Note: the PDK is modified. The flow below ran on ASAP7 with modified .lib files, in which the cells' delays, pin capacitances and power were randomly rescaled. The results are therefore not those of the original ASAP7. The other PDK files (.lef, .gds, wire RC) are unchanged.

### src/rtl/alu_div_pkg.sv
// Shared types and sizing for the iterative ALU divider.
package alu_div_pkg;
  localparam int DIV_WIDTH = 32;
  localparam int DIV_CNT_W = $clog2(DIV_WIDTH);

  typedef enum logic [2:0] {
    IDLE,
    PREP,
    CALC,
    FIX,
    DONE
  } div_state_t;
endpackage

### src/rtl/adder.sv
// Ripple-free behavioural adder/subtractor; sign is the result MSB.
// Latency: combinational. Backpressure: none (pure function of inputs).
// With invert_i_2 set it computes i_1 - i_2 in two's complement.
module adder #(
  parameter int WIDTH = 32
) (
  input  logic [WIDTH-1:0] i_1,
  input  logic [WIDTH-1:0] i_2,
  input  logic             invert_i_2,
  input  logic             enable,
  output logic [WIDTH-1:0] sum,
  output logic             sign
);
  logic [WIDTH-1:0] b_eff;
  logic [WIDTH-1:0] cin;

  assign b_eff = invert_i_2 ? ~i_2 : i_2;
  assign cin   = {{(WIDTH-1){1'b0}}, invert_i_2};
  assign sum   = enable ? (i_1 + b_eff + cin) : '0;
  assign sign  = sum[WIDTH-1];
endmodule

### src/rtl/alu_divider.sv
// Restoring signed/unsigned divider, one quotient bit per cycle via adder.
// Latency: WIDTH+2 cycles from acceptance to out_valid (2 for divide by zero).
// Backpressure: result held in DONE until out_ready; no new operands until IDLE.
module alu_divider
  import alu_div_pkg::*;
#(
  parameter int WIDTH = DIV_WIDTH
) (
  input  logic             clk,
  input  logic             rst,
  input  logic             start_valid,
  output logic             start_ready,
  input  logic [WIDTH-1:0] dividend,
  input  logic [WIDTH-1:0] divisor,
  input  logic             is_signed,
  output logic             out_valid,
  input  logic             out_ready,
  output logic [WIDTH-1:0] quotient,
  output logic [WIDTH-1:0] remainder,
  output logic             div_by_zero,
  output logic             overflow
);
  localparam int CW = $clog2(WIDTH);
  localparam logic [CW-1:0] CNT_LOAD = CW'(WIDTH - 1);
  localparam logic [WIDTH-1:0] MIN_NEG = {1'b1, {(WIDTH-1){1'b0}}};

  div_state_t state_q, state_d;

  logic [WIDTH-1:0] dvd_r, dvs_r;
  logic             sgn_r;
  logic [WIDTH-1:0] a_mag, b_mag;
  logic [WIDTH:0]   prem;
  logic [WIDTH-1:0] q_work;
  logic [CW-1:0]    cnt;
  logic             q_neg, r_neg;

  logic             dvs_zero;
  logic [WIDTH:0]   shifted;
  logic [WIDTH:0]   diff;
  logic             diff_neg;

  assign dvs_zero    = (dvs_r == '0);
  assign start_ready = (state_q == IDLE);

  // Remainder below the divisor always fits WIDTH bits; the extra top bit
  // only carries the shifted-in value so a 2^(WIDTH-1) magnitude cannot wrap.
  assign shifted = {prem[WIDTH-1:0], a_mag[WIDTH-1]};

  adder #(
    .WIDTH(WIDTH + 1)
  ) u_trial_sub (
    .i_1       (shifted),
    .i_2       ({1'b0, b_mag}),
    .invert_i_2(1'b1),
    .enable    (1'b1),
    .sum       (diff),
    .sign      (diff_neg)
  );

  always_ff @(posedge clk or posedge rst) begin
    if (rst) state_q <= IDLE;
    else     state_q <= state_d;
  end

  // Divide-by-zero results are loaded in PREP and pass through FIX untouched.
  always_comb begin
    state_d = state_q;
    case (state_q)
      IDLE: if (start_valid) state_d = PREP;
      PREP: state_d = dvs_zero ? FIX : CALC;
      CALC: if (cnt == '0) state_d = FIX;
      FIX:  state_d = DONE;
      DONE: if (out_ready) state_d = IDLE;
      default: state_d = IDLE;
    endcase
  end

  always_ff @(posedge clk or posedge rst) begin
    if (rst) begin
      dvd_r       <= '0;
      dvs_r       <= '0;
      sgn_r       <= 1'b0;
      a_mag       <= '0;
      b_mag       <= '0;
      prem        <= '0;
      q_work      <= '0;
      cnt         <= '0;
      q_neg       <= 1'b0;
      r_neg       <= 1'b0;
      quotient    <= '0;
      remainder   <= '0;
      div_by_zero <= 1'b0;
      overflow    <= 1'b0;
      out_valid   <= 1'b0;
    end else begin
      out_valid <= (state_d == DONE);
      case (state_q)
        IDLE: begin
          if (start_valid) begin
            dvd_r <= dividend;
            dvs_r <= divisor;
            sgn_r <= is_signed;
          end
        end
        PREP: begin
          a_mag       <= (sgn_r && dvd_r[WIDTH-1]) ? -dvd_r : dvd_r;
          b_mag       <= (sgn_r && dvs_r[WIDTH-1]) ? -dvs_r : dvs_r;
          q_neg       <= sgn_r && (dvd_r[WIDTH-1] ^ dvs_r[WIDTH-1]);
          r_neg       <= sgn_r && dvd_r[WIDTH-1];
          prem        <= '0;
          q_work      <= '0;
          cnt         <= CNT_LOAD;
          overflow    <= 1'b0;
          div_by_zero <= dvs_zero;
          if (dvs_zero) begin
            quotient  <= '1;
            remainder <= dvd_r;
          end
        end
        CALC: begin
          a_mag <= {a_mag[WIDTH-2:0], 1'b0};
          cnt   <= cnt - 1'b1;
          if (diff_neg) begin
            prem   <= shifted;
            q_work <= {q_work[WIDTH-2:0], 1'b0};
          end else begin
            prem   <= diff;
            q_work <= {q_work[WIDTH-2:0], 1'b1};
          end
        end
        FIX: begin
          if (!div_by_zero) begin
            quotient  <= q_neg ? -q_work : q_work;
            remainder <= r_neg ? -prem[WIDTH-1:0] : prem[WIDTH-1:0];
            overflow  <= sgn_r && (dvd_r == MIN_NEG) && (dvs_r == '1);
          end
        end
        default: ;
      endcase
    end
  end
endmodule
### config.mk
export PLATFORM = asap7
export DESIGN_NAME = alu_divider
export DESIGN_NICKNAME = d
export VERILOG_FILES = /design/src/rtl/alu_div_pkg.sv /design/src/rtl/adder.sv /design/src/rtl/alu_divider.sv
export SDC_FILE = /design/constraint.sdc
export NUM_CORES = 1
export LEC_CHECK = 0
export ABC_AREA = 1
export BC_NLDM_LIB_FILES = /design/modified/asap7sc7p5t_AO_RVT_FF_nldm_211120.lib /design/modified/asap7sc7p5t_INVBUF_RVT_FF_nldm_220122.lib /design/modified/asap7sc7p5t_OA_RVT_FF_nldm_211120.lib /design/modified/asap7sc7p5t_SIMPLE_RVT_FF_nldm_211120.lib /design/modified/asap7sc7p5t_SEQ_RVT_FF_nldm_220123.lib
export BUFFER_PORTS_ARGS = -buffer_cell BUFx2_ASAP7_75t_R
export CAP_MARGIN = 20
export CORE_MARGIN = 1.5
export CORE_UTILIZATION = 56
export CORNER = BC
export DETAILED_ROUTE_END_ITERATION = 10
export GPL_ROUTABILITY_DRIVEN = 1
export PLACE_DENSITY = 0.89
export SYNTH_ARGS = -nofsm -noshare
export SYNTH_HDL_FRONTEND = slang
export SYNTH_SLANG_ARGS = --single-unit
### constraint.sdc
# times in ps, capacitances in fF
create_clock -name clk -period 730 [get_ports clk]
set_input_delay 73 -clock clk [delete_from_list [all_inputs] [get_ports clk]]
set_output_delay 73 -clock clk [all_outputs]
set_load 1 [all_outputs]
### asap7_excerpts/config.mk
# Some lines of asap7/config.mk
# The design's config.mk overrides what is set with ?=.
export DONT_USE_CELLS          = *x1p*_ASAP7* *xp*_ASAP7*
export DONT_USE_CELLS          += SDF* ICG*
export PLACE_DENSITY ?= 0.60
export MIN_ROUTING_LAYER       ?= M2
export MIN_CLK_ROUTING_LAYER   ?= M4
export MAX_ROUTING_LAYER       ?= M7
### asap7_excerpts/tech.lef
# Some lines of asap7/lef/asap7_tech_1x_201209.lef
LAYER M2
  TYPE ROUTING ;
  DIRECTION HORIZONTAL ;
  WIDTH 0.018 ;
  PITCH 0.045 0.036 ;
END M2
LAYER M3
  TYPE ROUTING ;
  DIRECTION VERTICAL ;
  PITCH 0.036 ;
  WIDTH 0.018 ;
END M3
LAYER M4
  TYPE ROUTING ;
  DIRECTION HORIZONTAL ;
  PITCH 0.048 ;
  WIDTH 0.024 ;
END M4
LAYER M5
  TYPE ROUTING ;
  DIRECTION VERTICAL ;
  PITCH 0.048 ;
  WIDTH 0.024 ;
END M5
LAYER M6
  TYPE ROUTING ;
  DIRECTION HORIZONTAL ;
  PITCH 0.064 ;
  WIDTH 0.032 ;
END M6
LAYER M7
  TYPE ROUTING ;
  DIRECTION VERTICAL ;
  PITCH 0.064 ;
  WIDTH 0.032 ;
  TYPE ROUTING ;
  DIRECTION VERTICAL ;
END M7
# Some lines of asap7/lef/asap7sc7p5t_28_R_1x_220121a.lef
SITE asap7sc7p5t
  CLASS CORE ;
  SIZE 0.054 BY 0.270 ;
END asap7sc7p5t
### asap7_excerpts/setRC.tcl
# Some lines of asap7/setRC.tcl
# Resistance in kohm and capacitance in fF, per um of wire. Final timing uses extracted values instead.
set_layer_rc -layer M2 -resistance 4.62311E-02 -capacitance 1.84542E-01
set_layer_rc -layer M3 -resistance 3.63251E-02 -capacitance 1.53955E-01
set_layer_rc -layer M4 -resistance 2.03083E-02 -capacitance 1.89434E-01
set_layer_rc -layer M5 -resistance 1.93005E-02 -capacitance 1.71593E-01
set_layer_rc -layer M6 -resistance 1.18619E-02 -capacitance 1.76146E-01
set_layer_rc -layer M7 -resistance 1.25311E-02 -capacitance 1.47030E-01
set_wire_rc -signal -resistance 3.23151E-02 -capacitance 1.73323E-01
set_wire_rc -clock -resistance 5.13971E-02 -capacitance 1.44549E-01
### asap7_excerpts/modified/cells.lib
/* Modified .lib (not the original ASAP7 values) */
/* An excerpt, not the whole library; the values are the modified ones that the flow read. It holds,
   for a selection of cell families, the type with the most instances after synthesis (run 1). Some
   cells of the worst setup path after synthesis (run 1) are included. Delay tables are given for
   some arcs of that path, cut to the rows and columns near its slews and loads. Where several
   tables fit an arc's edges, the slowest sets its delay; tables that set no delay on this path are
   left out. The other tables are samples, cut to their first index points. All files have the units
   and conditions of the first. Other cells, attributes and tables are omitted. */
/* /design/modified/asap7sc7p5t_AO_RVT_FF_nldm_211120.lib (modified) */
library (asap7sc7p5t_AO_RVT_FF_nldm_211120) {
  delay_model : table_lookup;
  capacitive_load_unit (1,ff);
  leakage_power_unit : "1pW";
  time_unit : "1ps";
  voltage_unit : "1V";
  nom_voltage : 0.77;
  lu_table_template (delay_template_7x7_x1) {
    variable_1 : input_net_transition;
    variable_2 : total_output_net_capacitance;
  }
  cell (AO21x1_ASAP7_75t_R) {
    area : 0.08748;
    leakage_power () {
      value : 71.3531;
    }
    pin (Y) {
      direction : output;
      function : "(A1 * A2) + (B)";
      timing () {
        related_pin : "B";
        timing_sense : positive_unate;
        timing_type : combinational;
        when : "(!A1 * A2)";
        cell_fall (delay_template_7x7_x1) {
          index_1 ("5, 10, 20");
          index_2 ("2.88, 5.76");
          values ( \
            "25.3632, 33.7341", \
            "26.7006, 35.0843", \
            "29.2816, 37.6694" \
          );
        }
      }
    }
    pin (A1) {
      direction : input;
      capacitance : 0.589008;
      rise_capacitance : 0.589008;
      fall_capacitance : 0.581017;
    }
    pin (A2) {
      direction : input;
      capacitance : 0.602464;
      rise_capacitance : 0.602464;
      fall_capacitance : 0.602301;
    }
    pin (B) {
      direction : input;
      capacitance : 0.60274;
      rise_capacitance : 0.595477;
      fall_capacitance : 0.60274;
    }
  }
}
/* /design/modified/asap7sc7p5t_INVBUF_RVT_FF_nldm_220122.lib (modified) */
library (asap7sc7p5t_INVBUF_RVT_FF_nldm_211120) {
  lu_table_template (delay_template_7x7_x1) {
    variable_1 : input_net_transition;
    variable_2 : total_output_net_capacitance;
  }
  cell (BUFx2_ASAP7_75t_R) {
    area : 0.0729;
    leakage_power () {
      value : 103.505;
    }
    pin (Y) {
      direction : output;
      function : "A";
    }
    pin (A) {
      direction : input;
      capacitance : 0.755925;
      rise_capacitance : 0.755925;
      fall_capacitance : 0.755485;
    }
  }
  cell (BUFx6f_ASAP7_75t_R) {
    area : 0.1458;
    pin (Y) {
      direction : output;
      function : "A";
      timing () {
        related_pin : "A";
        timing_sense : positive_unate;
        timing_type : combinational;
        cell_rise (delay_template_7x7_x1) {
          index_1 ("20, 40, 80");
          index_2 ("11.52, 23.04, 46.08");
          values ( \
            "22.1164, 28.1389, 39.7344", \
            "26.1062, 32.1266, 43.7777", \
            "31.3329, 37.3627, 48.8733" \
          );
        }
      }
    }
    pin (A) {
      direction : input;
      capacitance : 1.74644;
      rise_capacitance : 1.74644;
      fall_capacitance : 1.7418;
    }
  }
  cell (INVx1_ASAP7_75t_R) {
    area : 0.04374;
    leakage_power () {
      value : 29.0284;
    }
    pin (Y) {
      direction : output;
      function : "!A";
      timing () {
        related_pin : "A";
        timing_sense : negative_unate;
        timing_type : combinational;
        cell_rise (delay_template_7x7_x1) {
          index_1 ("20, 40, 80");
          index_2 ("1.44, 2.88, 5.76");
          values ( \
            "14.5588, 20.2536, 29.8342", \
            "19.3866, 27.0153, 38.5668", \
            "26.1957, 36.3649, 51.9162" \
          );
        }
      }
    }
    pin (A) {
      direction : input;
      capacitance : 0.74525;
      rise_capacitance : 0.745209;
      fall_capacitance : 0.74525;
    }
  }
}
/* /design/modified/asap7sc7p5t_OA_RVT_FF_nldm_211120.lib (modified) */
library (asap7sc7p5t_OA_RVT_FF_nldm_211120) {
  lu_table_template (delay_template_7x7_x1) {
    variable_1 : input_net_transition;
    variable_2 : total_output_net_capacitance;
  }
  power_lut_template (power_template_7x7_x1) {
    variable_1 : input_transition_time;
    variable_2 : total_output_net_capacitance;
  }
  cell (OAI21x1_ASAP7_75t_R) {
    area : 0.11664;
    leakage_power () {
      value : 119.047;
    }
    pin (Y) {
      direction : output;
      function : "(!A1 * !A2) + (!B)";
      timing () {
        related_pin : "A2";
        timing_sense : negative_unate;
        timing_type : combinational;
        cell_rise (delay_template_7x7_x1) {
          index_1 ("10, 20, 40");
          index_2 ("0.72, 1.44, 2.88, 5.76, 11.52");
          values ( \
            "6.94958, 8.45419, 11.3852, 17.1857, 28.7377", \
            "8.39162, 10.1103, 13.279, 19.108, 30.6601", \
            "10.483, 12.5817, 16.2531, 22.7473, 34.3321" \
          );
        }
      }
      internal_power () {
        related_pin : "B";
        when : "(!A1 * A2)";
        rise_power (power_template_7x7_x1) {
          index_1 ("5, 10, 20");
          index_2 ("0.72, 1.44");
          values ( \
            "0.300382, 0.30619", \
            "0.293423, 0.296928", \
            "0.293506, 0.296166" \
          );
        }
      }
    }
    pin (A1) {
      direction : input;
      capacitance : 1.14007;
      rise_capacitance : 1.14007;
      fall_capacitance : 1.12693;
    }
    pin (A2) {
      direction : input;
      capacitance : 0.992606;
      rise_capacitance : 0.991401;
      fall_capacitance : 0.992606;
    }
    pin (B) {
      direction : input;
      capacitance : 1.26858;
      rise_capacitance : 1.26801;
      fall_capacitance : 1.26858;
    }
  }
}
/* /design/modified/asap7sc7p5t_SIMPLE_RVT_FF_nldm_211120.lib (modified) */
library (asap7sc7p5t_SIMPLE_RVT_FF_nldm_250407) {
  lu_table_template (delay_template_7x7) {
    variable_1 : input_net_transition;
    variable_2 : total_output_net_capacitance;
  }
  power_lut_template (power_template_7x7) {
    variable_1 : input_transition_time;
    variable_2 : total_output_net_capacitance;
  }
  cell (AND3x1_ASAP7_75t_R) {
    area : 0.08748;
    cell_leakage_power : 40.6238;
    leakage_power () {
      value : 40.6238;
    }
    pin (Y) {
      direction : output;
      function : "(A * B * C)";
      timing () {
        related_pin : "A";
        timing_sense : positive_unate;
        timing_type : combinational;
        cell_rise (delay_template_7x7) {
          index_1 ("5, 10, 20");
          index_2 ("0.72, 1.44");
          values ( \
            "16.1947, 18.8268", \
            "17.4858, 20.1032", \
            "20.0451, 22.6762" \
          );
        }
      }
    }
    pin (A) {
      direction : input;
      capacitance : 0.842785;
      rise_capacitance : 0.841624;
      fall_capacitance : 0.842785;
    }
    pin (B) {
      direction : input;
      capacitance : 0.790057;
      rise_capacitance : 0.790057;
      fall_capacitance : 0.775646;
    }
    pin (C) {
      direction : input;
      capacitance : 0.832588;
      rise_capacitance : 0.832588;
      fall_capacitance : 0.817187;
    }
  }
  cell (FAx1_ASAP7_75t_R) {
    area : 0.20412;
    pin (CON) {
      direction : output;
      function : "(!A * !B) + (!A * !CI) + (!B * !CI)";
      timing () {
        related_pin : "B";
        timing_sense : negative_unate;
        timing_type : combinational;
        when : "(A * !CI)";
        cell_fall (delay_template_7x7) {
          index_1 ("40, 80");
          index_2 ("0.72, 1.44, 2.88");
          values ( \
            "21.4336, 25.5858, 32.7077", \
            "26.8933, 32.3161, 41.618" \
          );
        }
      }
    }
    pin (SN) {
      direction : output;
      function : "(A * B * !CI) + (A * !B * CI) + (!A * B * CI) + (!A * !B * !CI)";
    }
    pin (A) {
      direction : input;
      capacitance : 2.5541;
      rise_capacitance : 2.5541;
      fall_capacitance : 2.55175;
    }
    pin (B) {
      direction : input;
      capacitance : 2.80247;
      rise_capacitance : 2.79839;
      fall_capacitance : 2.80247;
    }
    pin (CI) {
      direction : input;
      capacitance : 2.06411;
      rise_capacitance : 2.0613;
      fall_capacitance : 2.06411;
    }
  }
  cell (MAJx2_ASAP7_75t_R) {
    area : 0.13122;
    cell_leakage_power : 120.469;
    leakage_power () {
      value : 120.469;
    }
    pin (Y) {
      direction : output;
      function : "(A * B) + (A * C) + (B * C)";
    }
    pin (A) {
      direction : input;
      capacitance : 0.825111;
      rise_capacitance : 0.825111;
      fall_capacitance : 0.824729;
    }
    pin (B) {
      direction : input;
      capacitance : 1.56337;
      rise_capacitance : 1.54956;
      fall_capacitance : 1.56337;
    }
    pin (C) {
      direction : input;
      capacitance : 1.34632;
      rise_capacitance : 1.34314;
      fall_capacitance : 1.34632;
    }
  }
  cell (NAND2x1_ASAP7_75t_R) {
    area : 0.08748;
    cell_leakage_power : 60.6089;
    leakage_power () {
      value : 60.6089;
    }
    pin (Y) {
      direction : output;
      function : "(!A) + (!B)";
      timing () {
        related_pin : "A";
        timing_sense : negative_unate;
        timing_type : combinational;
        cell_rise (delay_template_7x7) {
          index_1 ("5, 10, 20");
          index_2 ("0.72, 1.44, 2.88");
          values ( \
            "11.4773, 14.4407, 20.201", \
            "13.9031, 16.8841, 22.6837", \
            "18.1956, 21.7425, 27.7707" \
          );
        }
      }
    }
    pin (A) {
      direction : input;
      capacitance : 1.19767;
      rise_capacitance : 1.19767;
      fall_capacitance : 1.16029;
    }
    pin (B) {
      direction : input;
      capacitance : 1.19941;
      rise_capacitance : 1.19762;
      fall_capacitance : 1.19941;
    }
  }
  cell (NOR2x1_ASAP7_75t_R) {
    area : 0.08748;
    cell_leakage_power : 33.9459;
    leakage_power () {
      value : 33.9459;
    }
    pin (Y) {
      direction : output;
      function : "(!A * !B)";
      timing () {
        related_pin : "B";
        timing_sense : negative_unate;
        timing_type : combinational;
        cell_fall (delay_template_7x7) {
          index_1 ("10, 20");
          index_2 ("0.72, 1.44");
          values ( \
            "7.87405, 10.0703", \
            "9.77942, 12.6834" \
          );
        }
      }
    }
    pin (A) {
      direction : input;
      capacitance : 1.18749;
      rise_capacitance : 1.1475;
      fall_capacitance : 1.18749;
    }
    pin (B) {
      direction : input;
      capacitance : 1.20357;
      rise_capacitance : 1.20357;
      fall_capacitance : 1.20143;
    }
  }
  cell (OR2x2_ASAP7_75t_R) {
    area : 0.08748;
    cell_leakage_power : 128.159;
    leakage_power () {
      value : 128.159;
    }
    pin (Y) {
      direction : output;
      function : "(A) + (B)";
      timing () {
        related_pin : "A";
        timing_sense : positive_unate;
        timing_type : combinational;
        cell_rise (delay_template_7x7) {
          index_1 ("5, 10");
          index_2 ("1.44, 2.88");
          values ( \
            "16.1406, 18.8021", \
            "17.9042, 20.5588" \
          );
        }
      }
    }
    pin (A) {
      direction : input;
      capacitance : 0.522448;
      rise_capacitance : 0.510975;
      fall_capacitance : 0.522448;
    }
    pin (B) {
      direction : input;
      capacitance : 0.520558;
      rise_capacitance : 0.520558;
      fall_capacitance : 0.520039;
    }
  }
  cell (TIEHIx1_ASAP7_75t_R) {
    area : 0.04374;
    cell_leakage_power : 0.812955;
    leakage_power () {
      value : 0.812955;
    }
    pin (H) {
      direction : output;
      function : "1";
    }
  }
  cell (XOR2x2_ASAP7_75t_R) {
    area : 0.16038;
    cell_leakage_power : 99.3636;
    leakage_power () {
      value : 99.3636;
    }
    pin (Y) {
      direction : output;
      function : "(A * !B) + (!A * B)";
      timing () {
        related_pin : "A";
        timing_sense : non_unate;
        timing_type : combinational;
        cell_rise (delay_template_7x7) {
          index_1 ("5, 10, 20");
          index_2 ("5.76, 11.52");
          values ( \
            "33.6262, 42.4806", \
            "35.2698, 44.1247", \
            "38.1275, 46.9847" \
          );
        }
      }
      internal_power () {
        related_pin : "B";
        rise_power (power_template_7x7) {
          index_1 ("5, 10");
          index_2 ("1.44, 2.88, 5.76");
          values ( \
            "1.29957, 1.31315, 1.33554", \
            "1.28727, 1.30358, 1.3213" \
          );
        }
      }
    }
    pin (A) {
      direction : input;
      capacitance : 1.18503;
      rise_capacitance : 1.09328;
      fall_capacitance : 1.18503;
    }
    pin (B) {
      direction : input;
      capacitance : 1.28727;
      rise_capacitance : 1.28727;
      fall_capacitance : 1.27949;
    }
  }
}
/* /design/modified/asap7sc7p5t_SEQ_RVT_FF_nldm_220123.lib (modified) */
library (asap7sc7p5t_SEQ_RVT_FF_nldm_220123) {
  lu_table_template (delay_template_7x7) {
    variable_1 : input_net_transition;
    variable_2 : total_output_net_capacitance;
  }
  power_lut_template (passive_power_template_7x1) {
    variable_1 : input_transition_time;
  }
  cell (DFFASRHQNx1_ASAP7_75t_R) {
    area : 0.37908;
    leakage_power () {
      value : 122.029;
    }
    pin (QN) {
      direction : output;
      function : "IQN";
      timing () {
        related_pin : "CLK";
        timing_sense : non_unate;
        timing_type : rising_edge;
        cell_fall (delay_template_7x7) {
          index_1 ("5, 10");
          index_2 ("5.76, 11.52, 23.04");
          values ( \
            "56.3899, 71.9257, 99.6584", \
            "57.9249, 73.4601, 101.169" \
          );
        }
      }
    }
    pin (CLK) {
      direction : input;
      capacitance : 0.49812;
      rise_capacitance : 0.49812;
      fall_capacitance : 0.497928;
      internal_power () {
        when : "(!D * !RESETN * !SETN * !QN)";
        rise_power (passive_power_template_7x1) {
          index_1 ("5, 10, 20");
          values ( \
            "0.217425, 0.214279, 0.211232" \
          );
        }
      }
    }
    pin (D) {
      direction : input;
      capacitance : 0.617195;
      rise_capacitance : 0.617195;
      fall_capacitance : 0.614306;
    }
    pin (RESETN) {
      direction : input;
      capacitance : 0.79488;
      rise_capacitance : 0.79488;
      fall_capacitance : 0.7923;
    }
    pin (SETN) {
      direction : input;
      capacitance : 1.15282;
      rise_capacitance : 1.15049;
      fall_capacitance : 1.15282;
    }
    ff (IQN,IQNN) {
      clear : "!SETN";
      clocked_on : "CLK";
      next_state : "!D";
      preset : "!RESETN";
    }
  }
}
(results with the modified .lib)
Use of the excerpt's cells after synthesis (run 1)
Cells by type
  INVx1: number 328, area 14.347 um^2
  DFFASRHQNx1: number 269, area 101.973 um^2
  AO21x1: number 196, area 17.146 um^2
  NOR2x1: number 183, area 16.009 um^2
  OAI21x1: number 163, area 19.012 um^2
  AND3x1: number 130, area 11.372 um^2
  XOR2x2: number 114, area 18.283 um^2
  BUFx2: number 76, area 5.540 um^2
  NAND2x1: number 74, area 6.474 um^2
  OR2x2: number 12, area 1.050 um^2
  BUFx6f: number 8, area 1.166 um^2
  MAJx2: number 8, area 1.050 um^2
  FAx1: number 1, area 0.204 um^2
  TIEHIx1: number 1, area 0.044 um^2
  types not in the excerpt (26): number 466, area 53.902 um^2
  total: number 2029, area 267.572 um^2

Cell delays on the worst setup path before layout (run 1)
OpenSTA, ideal clock, no wires.
Start of the path
  path kind: register to register
  clock arrival at the launching flip-flop: 0.0 ps
Arcs
  DFFASRHQNx1: timing arc CLK to QN, edge in and out rise to fall, input slew 0.0 ps, output load 6.57 fF, arc delay 57.0 ps
  INVx1: timing arc A to Y, edge in and out fall to rise, input slew 44.2 ps, output load 5.27 fF, arc delay 37.9 ps
  FAx1: timing arc B to CON, edge in and out rise to fall, input slew 50.2 ps, output load 1.79 fF, arc delay 29.1 ps
  OA211x2: timing arc A1 to Y, edge in and out fall to fall, input slew 35.9 ps, output load 0.60 fF, arc delay 21.4 ps
  AO21x1: timing arc B to Y, edge in and out fall to fall, input slew 7.2 ps, output load 3.17 fF, arc delay 26.8 ps
  OAI21x1: timing arc A2 to Y, edge in and out fall to rise, input slew 23.2 ps, output load 3.16 fF, arc delay 14.3 ps
  AOI21x1: timing arc A2 to Y, edge in and out rise to fall, input slew 20.4 ps, output load 2.88 fF, arc delay 16.2 ps
  OAI21x1: timing arc A1 to Y, edge in and out fall to rise, input slew 22.8 ps, output load 2.19 fF, arc delay 13.2 ps
  XOR2x2: timing arc A to Y, edge in and out rise to rise, input slew 17.1 ps, output load 9.20 fF, arc delay 42.6 ps
  BUFx6f: timing arc A to Y, edge in and out rise to rise, input slew 34.8 ps, output load 12.04 fF, arc delay 25.3 ps
  NOR2x1: timing arc B to Y, edge in and out rise to fall, input slew 17.8 ps, output load 0.99 fF, arc delay 10.4 ps
  OAI21x1: timing arc A2 to Y, edge in and out fall to rise, input slew 11.2 ps, output load 0.62 fF, arc delay 6.9 ps
At the end point
  data arrival time: 301.3 ps
  required time: 715.1 ps
  slack: 413.9 ps

(results with the modified .lib)
==> results.toml, run 1 <==
[flow_run]
cap_violations = 0

[cells_and_area]
design_area_um2 = 294
final_cell_mix = "INVx1 (327), DFFASRHQNx1 (269), TIEHIx1 (269)"
area_growth_pct = 9.71
final_core_util_pct = 62.3
layout.nets = 2442
layout_commonest_cell = "INVx1"
diodes = 0
drive_above_1_share_pct = 25.2

[sta]
finClkSkew_ps = 10.6
min_period_ps = 460
timing.final.crit_share_pct = 63.0
fmax_ghz = 2.17
slew_viol_final = 0
slew_headroom_pct = 28.9
rsz0062_at_grt = "false"
final_hold_viol_count = 0
hold_ws_ps = 7.94
setup_tns_ps = 0
worst_slack_ps = 270
setup_viol = 0
worst-slew-pin-transition_ps = 228

[global_routing]
grt_usage_pct = 11.1
grt_pass1_wl_um = 9130
grt-ovfl-total = 0
grt_pass1_vias = 17300
grt_max_degree = 133

[setup_path]
critPathMaxStageDelay_ps = 82
crit_required_ps = 790
crit_top_cell = "INVx1"
worstPathArrival_ps = 520
r2r_slack_ps = 270
path_cells = "INVx1 > AND3x1 > AND2x2 > INVx1 > OAI21x1 > BUFx12f > BUFx6f > NOR2x1 > AO21x1"
startpoint_type = "flop"
crit_type = "flop to flop"
cp_max_fo = 59
endpoint_kind = "flop"
slowest_stage = "INVx1"

[die]
coreArea_um2 = 471
placementRows = 80
die_w_um = 24.9
initial_core_util_pct = 56.8
io_pins = 137
dieArea_um2 = 618
fp.dieH_um = 24.9

[yosys]
netlist_instances = 2029
synth-async-reset-ratio_pct = 100
synth_warnings = 1
ys_ff_latch = 269
synth_ff_type = "DFFASRHQNx1"
synth.distinct_cells = 40
ys_seq_area_share_pct = 38.1
syn_area_per_cell_um2 = 0.132
synth_area_um2 = 268

[routing]
wl_um = 5830
num_vias = 19100
firstDrtPassIters = 4
wire_per_inst_um = 2.30
routed_via_density = 7.53
first_iter_violations = 424
drc = 0
ant_nets = 0

[placement]
io_buffers = 136
routabilityCongestion = 0.607
postPlaceCellArea_um2 = 288
dp_hpwl_um = 4520
place_ws_ps = 325

[clocking]
clock_sinks = 269
htree_levels = 1
cts-hold-fix-buffers = 0
cts.repair.resized = 0
cts-root-buf = "BUFx8"
clock_path_buffers = 3
clock_latency_ps = 80
clkTransAtPathRegs_ps = 24
postCtsSetupRepairBufs = 0
cts_tree = "done"
cts_buffers = 13

[power_and_ir_drop]
ir_worst_vdd_uv = 6350
p_per_area_nw_per_um2 = 14000
p_leak_nw = 124

[worst_hold_path]
hold_path_class = "input pin to flop"

[status]
outcome = "completed"
-- final timing paths --
| path | to | cells past startpoint | startpoint |
|---|---|---|---|
| worst min-delay path | dvd_r[10] | 2 | dividend[10] |
| min in group asynchronous | prem[22] | 2 | rst |
| worst max-delay path | remainder[2] | 9 | state_q[0] |
| max in group asynchronous | dvs_r[29] | 4 | rst |
| worst max register to register | remainder[2] | 9 | state_q[0] |
| worst min register to register | remainder[30] | 1 | remainder[30] |
-- sequential cells by signal, summed over array words and instances, names as in the netlist --
register / count
quotient: 32
cnt: 5
a_mag: 32
div_by_zero: 1
dvs_r: 32
state_q: 2
out_valid: 1
b_mag: 32
sgn_r: 1
remainder: 32
prem: 32
overflow: 1
q_work: 32
dvd_r: 32
q_neg: 1
r_neg: 1
-- synth_stat cells, drive strengths merged, types with 7 or more instances --
library cell / n / share of area, %
AND5: 8 / 0.35
AND2: 127 / 4.2
NAND2: 79 / 2.7
OA21: 69 / 2.6
AO22: 46 / 2.3
AOI22: 14 / 0.76
AND4: 32 / 1.2
AOI21: 46 / 2.0
BUF: 91 / 2.8
XOR2: 114 / 6.8
XNOR2: 40 / 2.4
OR2: 12 / 0.39
AO21: 196 / 6.4
AO221: 8 / 0.44
NOR2: 189 / 6.3
OAI22: 10 / 0.54
OA22: 29 / 1.6
OAI21: 163 / 7.1
AND3: 132 / 4.4
OA211: 7 / 0.31
INV: 331 / 5.4
MAJ: 8 / 0.39
DFFASRHQN: 269 / 38
-- final cells by class --
cell class / instances / area [µm²]
inverter: 331 / 14.6
clock inverter: 7 / 0.773
timing repair buffer: 151 / 12.4
fill: 2272 / 178
sequential: 269 / 102
tie: 269 / 11.8
multi-input combinational: 1337 / 144
tap: 160 / 4.67
clock buffer: 14 / 3.85
-- critical path, delay by kind of cell, from the launching register on --
| kind | cells | cell delay, ps |
|---|---|---|
| compound gates | 2 | 74 |
| buf+inv | 4 | 160 |
| simple gates | 3 | 70 |
| flops | 1 | 54 |
-- cell families after synthesis --
kind of cell	after synthesis	share of synthesized area [%]
fa+ha+maj	9	0.469
xor+xnor	154	9.24
compound gates	589	24.1
other cells	1	0.0163
buf+inv	422	8.26
flops	269	38.1
simple gates	585	19.8
-- metal layers --
metal  vias up  wire length, µm  global-route usage (%)
M4         131              835                    2.91
M7           -                0                       0
M3        1484             2930                    23.1
M2       10500             1930                    26.6
M6           0                0                       0
M1        7032                -                       -
M5           0              135                    1.57
-- stage by stage --
step | cells | total power (W)
6_report | 2538 | 0.00411
5_1_grt | 2538 | 0.00425
4_1_cts | 2534 | 0.00409
3_5_place_dp | 2513 | 0.00379
3_3_place_gp | 2512 | 0.00374
2_1_floorplan | 2297 | 0.00345
-- power breakdown --
| part | switching [W] | internal [W] |
|---|---|---|
| registers | 0.000289 | 0.000555 |
| logic | 0.00165 | 0.00132 |
| clock network | 0.000201 | 0.0000978 |
No activity file was read; power rests on OpenSTA's default activity.
==> run 2: changes to the inputs <==
CORE_UTILIZATION = 62   (was 56)
PLACE_DENSITY = 0.93   (was 0.89)
clock period = 440 ps   (was 730 ps; I/O delays follow)
(results with the modified .lib)
==> run 2 against run 1 <==
Compared with the run above: total power increased by 69%; clock skew decreased by 2.3 ps; cell count increased by 6.7%; core utilization increased by 9.3 points; worst setup slack got worse by 210 ps; combinational power increased by 68%; cell area increased by 3.8%; sequential share of layout area decreased by 1.3 points; count of clock-buffer cells in the layout increased by 17; global-route usage increased by 2.2 points; worst hold slack got worse by 2.3 ps; critical path depth increased by 2; highest routed layer is now M7.
==> results.toml, run 2 (same netlist as run 1, synthesis figures left out) <==
[global_routing]
grt_pass1_wl_um = 9820
busiest_layer = "M2"
grt_pass1_vias = 18600
grt_util_m2_pct = 30.4
grt_util_m4_pct = 3.91
grt_max_degree = 96
m3_usage_pct = 28.3
grt-ovfl-total = 0
grt_usage_pct = 13.3

[clocking]
clock_latency_ps = 92
cts-root-buf = "BUFx4"
clkTransAtPathRegs_ps = 17
postCtsSetupRepairBufs = 0
clock_sinks = 269
htree_levels = 1
clock_path_buffers = 3
cts_buffers = 25
cts_tree = "done"

[power_and_ir_drop]
p_per_area_nw_per_um2 = 22700
ir_worst_vdd_uv = 10900
p_leak_nw = 132

[worst_hold_path]
hold_path_class = "input pin to flop"

[routing]
num_vias = 20500
wl_m2_um = 1900
m3_wirelength_um = 3190
wl_um = 6310
wire_per_inst_um = 2.33
drc = 0
routed_via_density = 7.59
firstDrtPassIters = 4
first_iter_violations = 591
m4_length_um = 1060
ant_nets = 0

[cells_and_area]
layout_commonest_cell = "INVx1"
final_core_util_pct = 71.6
nFillCells = 1679
area_growth_pct = 13.9
drive_above_1_share_pct = 30.0
layout.nets = 2606
fin_cells = 2707
final_cell_mix = "INVx1 (336), BUFx2 (279), DFFASRHQNx1 (269), TIEHIx1 (269), AO21x1 (196)"
diodes = 0

[setup_path]
crit_type = "flop to flop"
worstPathArrival_ps = 458
path_cells = "INVx1 > FAx1 > OA211x2 > AO21x1 > OAI21x1 > AOI21x1 > OAI21x1 > XOR2x2 > BUFx3 > NOR2x1 > OAI21x1"
critical_path.top_delay_family = "compound AO/OA/AOI/OAI gates"
cp_max_fo = 14
endpoint_kind = "flop"
slowest_stage = "DFFASRHQNx1"
critPathMaxStageDelay_ps = 63
startpoint_type = "flop"
crit_required_ps = 515
cp_num_buf_inv = 2
crit_top_cell = "OAI21x1"

[placement]
dp_hpwl_um = 4530
routabilityCongestion = 0.622
place_ws_ps = 71.6
io_buffers = 136
place_inst = 2518

[sta]
setup_viol = 0
finClkSkew_ps = 8.38
timing.final.crit_share_pct = 87.0
rsz0062_at_grt = "false"
slew_headroom_pct = 31.5
fmax_ghz = 2.61
final_hold_viol_count = 0
worst-slew-pin-transition_ps = 219
slew_viol_final = 0
min_period_ps = 383
setup_tns_ps = 0
worst_slack_ps = 57.3

[status]
outcome = "completed"

[die]
fp.dieH_um = 23.8
die_w_um = 23.8
coreArea_um2 = 426
io_pins = 137
placementRows = 76
dieArea_um2 = 565
initial_core_util_pct = 62.9

[flow_run]
cap_violations = 0
==> run 2: layout make-up <==
cell class / instances / area (µm²) / share of cell area, %
Tie cell: 269 / 11.8 / 3.86
Clock inverter: 15 / 0.802 / 0.263
Timing Repair Buffer: 303 / 22.7 / 7.46
Inverter: 331 / 14.6 / 4.79
Multi-Input combinational cell: 1337 / 144 / 47.1
Sequential cell: 269 / 102 / 33.5
Clock buffer: 31 / 4.86 / 1.59
Tap cell: 152 / 4.43 / 1.45
==> run 2: worst register-to-register path, delay by kind of cell, from the launching register on <==
kind | cells | stage delay, ps
AOI/OAI and AO/OA | 6 | 111
buffers and inverters | 2 | 83
and+or+nand+nor | 1 | 26
adders and majority gates | 1 | 32
xor gates and xnor gates | 1 | 53
DFF | 1 | 63
==> run 2: path summary, 6_finish.rpt <==
path                                  from             to  slack [ps]  cells after the start
max in group asynchronous              rst  remainder[12]         305                      6
worst min register to register  q_work[30]     q_work[31]          34                      1
worst min-delay path            divisor[5]       dvs_r[5]           6                      5
worst max-delay path               prem[0]       prem[10]          57                     11
worst max register to register     prem[0]       prem[10]          57                     11
min in group asynchronous              rst      b_mag[27]          12                      5
==> run 2: power by group <==
part | switching (W) | total [W] | internal, W
clock network | 0.000336 | 0.000522 | 0.000185
registers | 0.000488 | 0.00141 | 0.000923
logic | 0.00282 | 0.00500 | 0.00218
total | 0.00364 | 0.00693 | 0.00329
==> run 2: timing repair <==
action                    CTS  global route
gates resized for setup     0             0
hold buffers              142             1
hold endpoints to repair  134             1
==> run 2: through the flow <==
stage / power (W) / cell area (µm²) / hold slack [ps]
finish: 0.00693 / 305 / 5.61
global route: 0.00714 / 305 / 1.63
global placement: 0.00619 / 289 / 36.8
detailed placement: 0.00628 / 289 / 37.2
floorplan: 0.00571 / 279 / 35.0
CTS: 0.00683 / 305 / 0.0224
==> run 2: per-layer routing <==
layer,share of wire [%],up-vias
M6,0,2
M2,30,10900
M3,51,2086
M1,-,7373
M5,2.5,2
M4,17,174
M7,0.016,-
==> run 3: changes to the inputs <==
REMOVE_ABC_BUFFERS = 1   (was unset)
SETUP_SLACK_MARGIN = 10.0   (was unset)
(results with the modified .lib)
==> run 3 against run 2 <==
Compared with the run above: fmax grew 0.19%; count of clock-buffer cells in the layout fell by 2; routed wire length down 6.3%; sequential power about the same; clock skew grew 1.4 ps; sequential cell count unchanged; die area is the same; highest routed layer is now M5.
==> results.toml, run 3 (same netlist as run 1, synthesis figures left out) <==
[cells_and_area]
nFillCells = 1839
drive_above_1_share_pct = 30.3
diodes = 0
area_growth_pct = 14.2
fin_cells = 2713
layout_commonest_cell = "INVx1"
final_cell_mix = "INVx1 (334), BUFx2 (284), DFFASRHQNx1 (269), TIEHIx1 (269), AO21x1 (196)"
layout.nets = 2614
design_area_um2 = 306

[power_and_ir_drop]
p_leak_nw = 132
finalPower_w = 0.00685
p_per_area_nw_per_um2 = 22400
ir_worst_vdd_uv = 8650

[clocking]
cts-hold-fix-buffers = 142
cts.repair.resized = 0
clock_path_buffers = 3
clock_sinks = 269
htree_levels = 1
cts-root-buf = "BUFx4"
postCtsSetupRepairBufs = 0
cts_tree = "done"
cts_buffers = 25
clkTransAtPathRegs_ps = 16
clock_latency_ps = 94

[routing]
wire_per_inst_um = 2.18
routed_via_density = 7.35
wl_um = 5910
firstDrtPassIters = 4
ant_nets = 0
drc = 0
num_vias = 19900
first_iter_violations = 510

[sta]
slew_headroom_pct = 20.3
rsz0062_at_grt = "false"
finClkSkew_ps = 9.83
slew_viol_final = 0
final_hold_viol_count = 0
setup_viol = 0
timing.final.crit_share_pct = 86.8
worst-slew-pin-transition_ps = 255
fmax_ghz = 2.62
worst_slack_ps = 58.0
min_period_ps = 382
hold_ws_ps = 5.00

[global_routing]
grt_max_degree = 68
grt-ovfl-total = 0
grt_pass1_wl_um = 9280
grt_usage_pct = 12.4
grt_pass1_vias = 18600

[worst_hold_path]
hold_path_class = "input pin to flop"

[placement]
routabilityCongestion = 0.632
place_ws_ps = 66.9
postPlaceCellArea_um2 = 289
dp_hpwl_um = 4390
io_buffers = 136
place_inst = 2521

[status]
outcome = "completed"

[setup_path]
startpoint_type = "flop"
slowest_stage = "XOR2x2"
crit_top_cell = "OAI21x1"
crit_type = "flop to flop"
cp_max_fo = 22
worstPathArrival_ps = 458
path_cells = "INVx1 > FAx1 > OA211x2 > AO21x1 > OAI21x1 > AOI21x1 > OAI21x1 > XOR2x2 > BUFx6f > OAI21x1 > OAI21x1"
endpoint_kind = "flop"
critPathMaxStageDelay_ps = 67
crit_required_ps = 516

[die]
placementRows = 76
initial_core_util_pct = 62.9
die_w_um = 23.8
fp.dieH_um = 23.8
io_pins = 137
dieArea_um2 = 565
coreArea_um2 = 426

[flow_run]
cap_violations = 0
-- run 3: path summary, 6_finish.rpt --
path                               startpoint       endpoint  slack [ps]  cells after the start
worst max-delay path                  prem[0]       prem[15]          58                     11
worst min-delay path              dividend[1]       dvd_r[1]           5                      5
worst max register to register        prem[0]       prem[15]          58                     11
worst min register to register  remainder[26]  remainder[26]          38                      1
max in group asynchronous                 rst      b_mag[23]         307                      4
min in group asynchronous                 rst      dvd_r[12]           7                      3
-- run 3: through the flow --
| step | setup TNS [ps] | utilization [%] |
|---|---|---|
| 4_1_cts | 0 | 71.7 |
| 6_report | 0 | 71.8 |
| 5_1_grt | 0 | 71.8 |
| 2_1_floorplan | -116676 | - |
| 3_3_place_gp | 0 | 67.9 |
| 3_5_place_dp | 0 | 67.9 |
-- run 3: metal layers --
layer | track usage (%) | vias up | routed length, µm
M6 | 0 | 0 | 0
M3 | 28.6 | 1542 | 3190
M7 | 0 | - | 0
M4 | 2.27 | 184 | 716
M5 | 2.74 | 0 | 223
M1 | - | 7386 | -
M2 | 26.6 | 10800 | 1780
-- run 3: final cells by class --
| type | instances | area (µm²) | share of cell area [%] |
|---|---|---|---|
| clock buffers | 29 | 4.62 | 1.51 |
| repair buffers | 311 | 23.5 | 7.68 |
| clock inverters | 15 | 1.15 | 0.377 |
| well taps | 152 | 4.43 | 1.45 |
| tie cells | 269 | 11.8 | 3.85 |
| multi-input cells | 1337 | 144 | 47.0 |
| flip-flops and latches | 269 | 102 | 33.4 |
| inverters | 331 | 14.6 | 4.76 |
-- run 3: worst max-delay path: cells and delay by family, from the launching register on --
kind                       cells  cell delay, ps
AOI/OAI and AO/OA              7             117
buffers and inverters          2              76
xor gates and xnor gates       1              67
DFF                            1              63
adders and majority gates      1              32
-- run 3: where the power goes --
group / switching, W / internal [W]
logic: 0.00276 / 0.00218
clock network: 0.000333 / 0.000180
registers: 0.000473 / 0.000923
